File: src/rtl/controle_chamadas.sv
// Call scheduler and door sequencer for a 4-floor elevator: latches calls, picks direction
// with a SCAN policy, strobes one-floor moves and holds the door open at each served floor.
module controle_chamadas #(
    parameter int unsigned TEMPO_VIAGEM  = 8,
    parameter int unsigned TEMPO_PORTA   = 16,
    parameter int unsigned LARGURA_TIMER = 5
) (
    input  logic       clock,
    input  logic       reset_n,
    input  logic [1:0] andar_atual,
    input  logic [3:0] botoes,
    output logic       controle_subida_descida,
    output logic       mover,
    output logic       porta_aberta,
    output logic [3:0] chamadas_pendentes,
    output logic [1:0] estado
);

    localparam int unsigned NUM_ANDARES = 4;
    localparam logic [LARGURA_TIMER-1:0] RECARGA_VIAGEM = LARGURA_TIMER'(TEMPO_VIAGEM - 1);
    localparam logic [LARGURA_TIMER-1:0] RECARGA_PORTA  = LARGURA_TIMER'(TEMPO_PORTA - 1);

    typedef enum logic [1:0] {
        OCIOSO   = 2'b00,
        VIAJANDO = 2'b01,
        CHEGADA  = 2'b10,
        PORTA    = 2'b11
    } estado_t;

    estado_t                  estado_q, estado_d;
    logic [NUM_ANDARES-1:0]   pend_q, pend_d;
    logic                     dir_q, dir_d;
    logic [LARGURA_TIMER-1:0] timer_q, timer_d;
    logic                     mover_q, mover_d;
    logic                     porta_q, porta_d;

    logic                     acima, abaixo, aqui, frente, tras;
    logic [NUM_ANDARES-1:0]   limpa;

    // Pending calls relative to the current floor
    always_comb begin
        acima  = 1'b0;
        abaixo = 1'b0;
        for (int unsigned i = 0; i < NUM_ANDARES; i++) begin
            if (2'(i) > andar_atual) acima  = acima  | pend_q[i];
            if (2'(i) < andar_atual) abaixo = abaixo | pend_q[i];
        end
        aqui   = pend_q[andar_atual];
        frente = dir_q ? acima  : abaixo;
        tras   = dir_q ? abaixo : acima;
    end

    // Next-state, timer and call-clear decode
    always_comb begin
        estado_d = estado_q;
        dir_d    = dir_q;
        timer_d  = timer_q;
        limpa    = '0;

        unique case (estado_q)
            OCIOSO, CHEGADA: begin
                if (aqui) begin
                    limpa    = 4'b0001 << andar_atual;
                    estado_d = PORTA;
                    timer_d  = RECARGA_PORTA;
                end else if (frente) begin
                    estado_d = VIAJANDO;
                    timer_d  = RECARGA_VIAGEM;
                end else if (tras) begin
                    dir_d    = ~dir_q;
                    estado_d = VIAJANDO;
                    timer_d  = RECARGA_VIAGEM;
                end else begin
                    estado_d = OCIOSO;
                end
            end
            VIAJANDO: begin
                if (timer_q == '0) begin
                    estado_d = CHEGADA;
                end else begin
                    timer_d = timer_q - LARGURA_TIMER'(1);
                end
            end
            PORTA: begin
                // A fresh call at the open floor is absorbed by re-holding the door
                if (aqui) begin
                    limpa   = 4'b0001 << andar_atual;
                    timer_d = RECARGA_PORTA;
                end else if (timer_q == '0) begin
                    estado_d = OCIOSO;
                end else begin
                    timer_d = timer_q - LARGURA_TIMER'(1);
                end
            end
            default: estado_d = OCIOSO;
        endcase

        pend_d  = (pend_q | botoes) & ~limpa;
        mover_d = (estado_d == VIAJANDO) && (timer_d == '0);
        porta_d = (estado_d == PORTA);
    end

    always_ff @(posedge clock or negedge reset_n) begin
        if (!reset_n) begin
            estado_q <= OCIOSO;
            pend_q   <= '0;
            dir_q    <= 1'b1;
            timer_q  <= '0;
            mover_q  <= 1'b0;
            porta_q  <= 1'b0;
        end else begin
            estado_q <= estado_d;
            pend_q   <= pend_d;
            dir_q    <= dir_d;
            timer_q  <= timer_d;
            mover_q  <= mover_d;
            porta_q  <= porta_d;
        end
    end

    assign controle_subida_descida = dir_q;
    assign mover                   = mover_q;
    assign porta_aberta            = porta_q;
    assign chamadas_pendentes      = pend_q;
    assign estado                  = estado_q;

endmodule
File: config.mk
export PLATFORM = asap7
export DESIGN_NAME = controle_chamadas
export DESIGN_NICKNAME = d
export VERILOG_FILES = /design/src/rtl/controle_chamadas.sv
export SDC_FILE = /design/constraint.sdc
export NUM_CORES = 1
export LEC_CHECK = 0
export ABC_AREA = 0
export BUFFER_PORTS_ARGS = -buffer_cell BUFx2_ASAP7_75t_R
export CORE_UTILIZATION = 40
export CORNER = BC
export DETAILED_ROUTE_END_ITERATION = 10
export PLACE_DENSITY = 0.61
export SLEW_MARGIN = 20
export SYNTH_ARGS = -nofsm -noshare
export SYNTH_HDL_FRONTEND = slang
export SYNTH_SLANG_ARGS = --single-unit
File: constraint.sdc
# times in ps, capacitances in fF
create_clock -name clock -period 320 [get_ports clock]
set_input_delay 0 -clock clock [delete_from_list [all_inputs] [get_ports clock]]
set_output_delay 0 -clock clock [all_outputs]
set_load 2 [all_outputs]
==> metrics.yaml, run 1 <==
placed_design:
  placed_area_um2: 14.7
  io_buffers: 16
  place.gp.congestion: 0.489
  dpl_worst_slack_ps: 101
  hpwl_um: 161
routing:
  wl_um: 205
  drt_pre_antenna_iters: 2
  first_iter_violations: 11
  routed_via_density: 5.46
  drc: 0
  dr_wl_m4_um: 17
  drt-m2-wl_um: 80
  antenna_left: 0
  m3_length_um: 94
  dr.max_layer_used: "M5"
  vias: 933
  routedWlPerCell_um: 1.20
yosys:
  syn_area_um2: 12.1
  synth_top_area_share_pct: 43.9
  yosysUniqueCellTypes: 28
  yosysMostFrequentCell: "INVx1"
  yosysWarnings: 1
  syn_area_per_cell_um2: 0.136
  synthFlopType: "DFFASRHQNx1"
  synthTopCellsByCount: "INVx1, DFFASRHQNx1, OA21x2, AO21x1"
  synth_seq_cells: 14
  synthTopCellsByArea: "DFFASRHQNx1, OA21x2, INVx1"
  yosysSeqAreaShare_pct: 43.9
  synthCells: 89
  ys_async_sr_fraction_pct: 100
  synth_area_leader_cell: "DFFASRHQNx1"
sta:
  rsz0062_at_grt: "no"
  finalMaxSlewViolations: 0
  fin_ws_ps: 96.8
  max_slew_margin_pct: 83.7
  period_share_pct: 69.7
  worst_slew_pin_slew_ps: 52.0
  skew_ps: 2.24
  period_minus_slack_ps: 223
  finalSetupViolCount: 0
  fin_tns_setup_ps: 0
  hold_violations: 0
  fmax_ghz: 4.48
critical_path:
  worstPathMaxFanout: 9
  crit_type: "reg -> reg"
  start_kind: "register"
  endpoint_kind: "register"
  arrival_ps: 251
  crit_required_ps: 348
clock_network:
  ctsResizeCount: 0
  cts_tree: "done"
  cts.sinks: 14
  cts_htree_levels: 1
  clk_path_buf_depth: 2
  numCtsBuffers: 3
  ctsHoldBuffers: 12
  clk_pin_slew_ps: 19
  cts-root-buf: "BUFx2"
  insertion_delay_ps: 32
  postCtsSetupBuffers: 0
power:
  power_density_nw_per_um2: 9300
  p_clk_share_pct: 32.8
  p_seq_share_pct: 43.0
  p_comb_share_pct: 24.1
  power.switching_w: 0.0000455
  switching_share_pct: 30.6
  p_int_w: 0.000103
  peakVddDrop_uv: 3960
  power.leakage_nw: 8.50
finish:
  nets: 140
  postLayoutCellArea_um2: 16.0
  area_growth_pct: 31.9
  diodes: 0
  fillers: 168
  drive_above_1_share_pct: 42.0
grt:
  grt_pass1_vias: 888
  grt_max_degree: 15
  overflow: 0
  grt_pass1_wl_um: 353
  grt_use_total_pct: 4.89
flow_run:
  drv_cap: 0
die:
  initial_core_util_pct: 41.1
  die-area_um2: 56.3
  die_h_um: 7.50
  core_um2: 29.5
  fp-row-count: 20
  die_w_um: 7.50
  pin_count: 17
min_path:
  hp-class: "in -> reg"
run_status:
  outcome: "complete, no violations"
[metal layers]
layer,global-route usage (%),vias to the layer above
M1,-,378
M5,3.04,0
M3,9.13,47
M6,0,0
M2,10.4,491
M4,1.60,17
M7,0,-
[critical path: stages (launching register included)]
cell	delay, ps
DFFASRHQNx1	51
OR2x2	22
OA211x2	25
AO21x1	33
OA21x2	33
AO221x1	25
OA211x2	28
[final timing paths]
kind | end | slack [ps] | startpoint | depth (start not counted)
worst max-delay path | mover | 97 | chamadas_pendentes[0] | 6
worst min-delay path | chamadas_pendentes[0] | 1 | andar_atual[0] | 3
worst max register to register | mover | 97 | chamadas_pendentes[0] | 6
worst min register to register | timer_q[3] | 40 | timer_q[3] | 1
max in group asynchronous | controle_subida_descida | 290 | reset_n | 4
min in group asynchronous | estado[0] | 4 | reset_n | 4
[cell families after synthesis]
group                  after synthesis  synth area share (%)
AOI/OAI and AO/OA                   35                  31.9
DFF                                 14                  43.9
buffers and inverters               20                  8.80
other                                1                 0.361
and+or+nand+nor                     19                  15.1
[power by group through the flow]
stage	clock [W]	combinational, W	sequential, W
2_1_floorplan	0	0.0000285	0.0000638
3_3_place_gp	0	0.0000327	0.0000654
3_5_place_dp	0	0.0000328	0.0000655
4_1_cts	0.0000496	0.0000359	0.0000638
5_1_grt	0.0000512	0.0000376	0.0000643
6_report	0.0000487	0.0000358	0.0000639
[registers in the layout (all words and copies together), names as in the netlist]
name	count
timer_q	5
porta_aberta	1
controle_subida_descida	1
chamadas_pendentes	4
estado	2
mover	1
[layout make-up]
cell class	count	area, µm²	area share, %
inverter	17	0.758	4.75
multi-input combinational	54	5.69	35.6
tap	40	1.17	7.31
clock buffer	4	0.394	2.47
timing repair buffer	28	2.04	12.8
tie	14	0.612	3.84
sequential	14	5.31	33.2
[placed cells by master, fill, tap and decap left out, drive strengths merged]
master,count
OA22,1
OR4,3
AO21,6
NOR2,1
NAND2,3
OA21,12
OA211,4
NAND3,1
AO221,1
AND5,1
AOI22,1
AND3,3
DFFASRHQN,14
TIEHI,14
AND2,4
OAI22,1
OAI21,4
AND4,1
OR2,1
AO22,1
INV,17
AOI21,3
AO32,1
OR3,1
BUF,32
[stage by stage]
step,power [W],util [%],instances,hold slack (ps)
global route,0.000153,54.2,171,0.764
global placement,0.0000981,49.9,155,5.19
finish,0.000148,54.2,171,1.17
floorplan,0.0000924,-,102,-25.8
CTS,0.000149,54.2,171,0.464
detailed placement,0.0000982,49.9,155,5.13
(Power assumes the default switching activity.)
==> run 2: changes to the inputs <==
- clock period: 320 -> 210 ps (I/O delays scaled with it)
==> run 2 against run 1 <==
Effect of this change:
- count of clock-buffer cells in the layout did not move
- first-iteration DRC count grew 100%
- sequential cell count stayed put
- die area did not move
- global-route usage is 0.42 points higher
- via count up 2.8%
- worst hold slack better by 1.3 ps
- clock power increased by 53%
- clock skew is 0.23 ps lower
- maximum frequency increased by 9.7%
- cell area rose by 3.8%
- critical path depth is the same
- largest power group unchanged
==> metrics.yaml, run 2 (same netlist as run 1, synthesis figures left out) <==
clock_network:
  insertion_delay_ps: 31  # about the same
  cts_tree: "done"
  numCtsBuffers: 3  # unchanged
  cts.sinks: 14  # unchanged
  cts-root-buf: "BUFx2"
  postCtsSetupBuffers: 0  # unchanged
  cts_htree_levels: 1  # unchanged
  clk_path_buf_depth: 2  # unchanged
  clk_pin_slew_ps: 19  # about the same
  ctsResizeCount: 0  # unchanged
placed_design:
  place.gp.congestion: 0.471  # -3.7%
  io_buffers: 16  # unchanged
  hpwl_um: 175  # +8.8%
  dpl_worst_slack_ps: 9.59  # -91.1 ps
sta:
  hold_violations: 0  # unchanged
  period_share_pct: 96.9  # +27 points
  finalSetupViolCount: 0  # unchanged
  period_minus_slack_ps: 203  # -19.7 ps
  worst_slew_pin_slew_ps: 46.5  # -5.55 ps
  fin_tns_setup_ps: 0  # unchanged
  fin_ws_ps: 6.55  # -90.3 ps
  skew_ps: 2.02  # -0.229 ps
  fmax_ghz: 4.92  # +9.7%
  max_slew_margin_pct: 85.5  # +1.7 points
  rsz0062_at_grt: "no"
  finalMaxSlewViolations: 0  # unchanged
power:
  power.leakage_nw: 9.06  # +6.6%
  p_int_w: 0.000162  # +58%
  power.switching_w: 0.0000708  # +56%
  p_seq_share_pct: 40.2  # -2.8 points
  p_clk_share_pct: 31.9  # -0.9 points
  p_comb_share_pct: 27.9  # +3.8 points
  switching_share_pct: 30.4  # -0.25 points
  power_density_nw_per_um2: 14100  # +51%
  peakVddDrop_uv: 5710  # +44%
grt:
  overflow: 0  # unchanged
  grt_max_degree: 15  # unchanged
  grt_pass1_vias: 921  # +3.7%
  grt_pass1_wl_um: 391  # +11%
  grt_use_total_pct: 5.31  # +0.42 points
min_path:
  hp-class: "in -> reg"
critical_path:
  crit_top_cell: "OA211x2"
  crit_required_ps: 238  # -110 ps
  crit_type: "reg -> reg"
  critical_path.top_delay_family: "compound AO/OA/AOI/OAI gates"
  worstPathMaxFanout: 7  # -2
  worstPathCellList: "OR2x2, OA211x2, AO21x1, OA21x2, AO221x1, OA211x2"
  arrival_ps: 231  # -20 ps
  cpPeakStageDelay_ps: 45  # -6 ps
  critPathSlowestCell: "DFFASRHQNx1"
  start_kind: "register"
  worst-path-buf-inv: 0  # unchanged
  endpoint_kind: "register"
finish:
  drive_above_1_share_pct: 44.9  # +2.9 points
  area_growth_pct: 37.0
  nets: 147  # +5.0%
  diodes: 0  # unchanged
  regMostFlops: "timer_q"
  largest_reg_flops: 5  # unchanged
  fillers: 165  # -1.8%
  final_cell_mix: "BUFx2, INVx1, DFFASRHQNx1, TIEHIx1, OA21x2"
  layout_commonest_cell: "BUFx2"
routing:
  routed_via_density: 5.39  # -1.3%
  drc: 0  # unchanged
  antenna_left: 0  # unchanged
  routedWlPerCell_um: 1.24  # +3.6%
  drt_pre_antenna_iters: 2  # unchanged
  dr_wl_m4_um: 20  # +18%
  drt-m2-wl_um: 87  # +8.8%
  m3_length_um: 104  # +11%
  first_iter_violations: 22  # +11
  vias: 959  # +2.8%
  wl_um: 221  # +7.8%
die:
  die-area_um2: 56.3  # unchanged
  initial_core_util_pct: 41.1  # unchanged
  pin_count: 17  # unchanged
  die_w_um: 7.50  # unchanged
  fp-row-count: 20  # unchanged
  core_um2: 29.5  # unchanged
  die_h_um: 7.50  # unchanged
run_status:
  outcome: "complete, no violations"
flow_run:
  drv_cap: 0  # unchanged
==> run 2: power groups by stage <==
stage                     combinational, W   clock, W  sequential [W]
after global placement           0.0000600          0       0.0000960
final                            0.0000651  0.0000743       0.0000936
after detailed placement         0.0000602          0       0.0000962
after global routing             0.0000686  0.0000792       0.0000939
after floorplan                  0.0000435          0       0.0000973
after CTS                        0.0000652  0.0000765       0.0000936
==> run 2: area by class of cell <==
class	count	area, µm²	share of cell area, %
Clock buffer	4	0.394	2.37
Inverter	17	0.758	4.57
Multi-Input combinational cell	54	5.69	34.3
Sequential cell	14	5.31	32.0
Tap cell	40	1.17	7.04
Tie cell	14	0.612	3.69
Timing Repair Buffer	35	2.65	16.0
==> run 2: repair_timing <==
action | in CTS | in global routing
endpoints found under the hold margin | 19 | 0
setup endpoints to repair | 0 | 0
hold buffers | 12 | 0
==> run 2: worst register-to-register path: cells and delay by family (launching register included) <==
kind	cells	stage delay, ps
AOI/OAI and AO/OA	5	135
DFF	1	45
and+or+nand+nor	1	20
==> run 2: through the flow <==
| step | area [µm²] | utilization [%] | power [W] | std cells | hold WS [ps] |
|---|---|---|---|---|---|
| after global placement | 15.3 | 52.0 | 0.000156 | 162 | 5.15 |
| after CTS | 16.6 | 56.3 | 0.000235 | 178 | 1.70 |
| after floorplan | 12.7 | - | 0.000141 | 102 | -25.8 |
| final | 16.6 | 56.3 | 0.000233 | 178 | 2.50 |
| after detailed placement | 15.3 | 52.0 | 0.000156 | 162 | 5.30 |
| after global routing | 16.6 | 56.3 | 0.000242 | 178 | 1.44 |
==> run 2: routing by layer <==
metal / global-route usage [%] / up-vias / part of all wire (%)
M1: - / 392 / -
M2: 12.2 / 493 / 39
M3: 9.79 / 60 / 47
M4: 1.89 / 14 / 9.0
M5: 2.22 / 0 / 3.6
M6: 0 / 0 / 0
M7: 0 / - / 0
==> run 2: path summary, 6_finish.rpt <==
kind                       depth (start not counted)  slack, ps                      end             startpoint
max in group asynchronous                          4        180  controle_subida_descida                reset_n
setup / recovery                                   6          7                    mover  chamadas_pendentes[0]
min in group asynchronous                          4          5                estado[0]                reset_n
hold reg to reg                                    1         41               timer_q[3]             timer_q[3]
setup reg to reg                                   6          7                    mover  chamadas_pendentes[0]
hold / removal                                     3          2    chamadas_pendentes[0]         andar_atual[0]
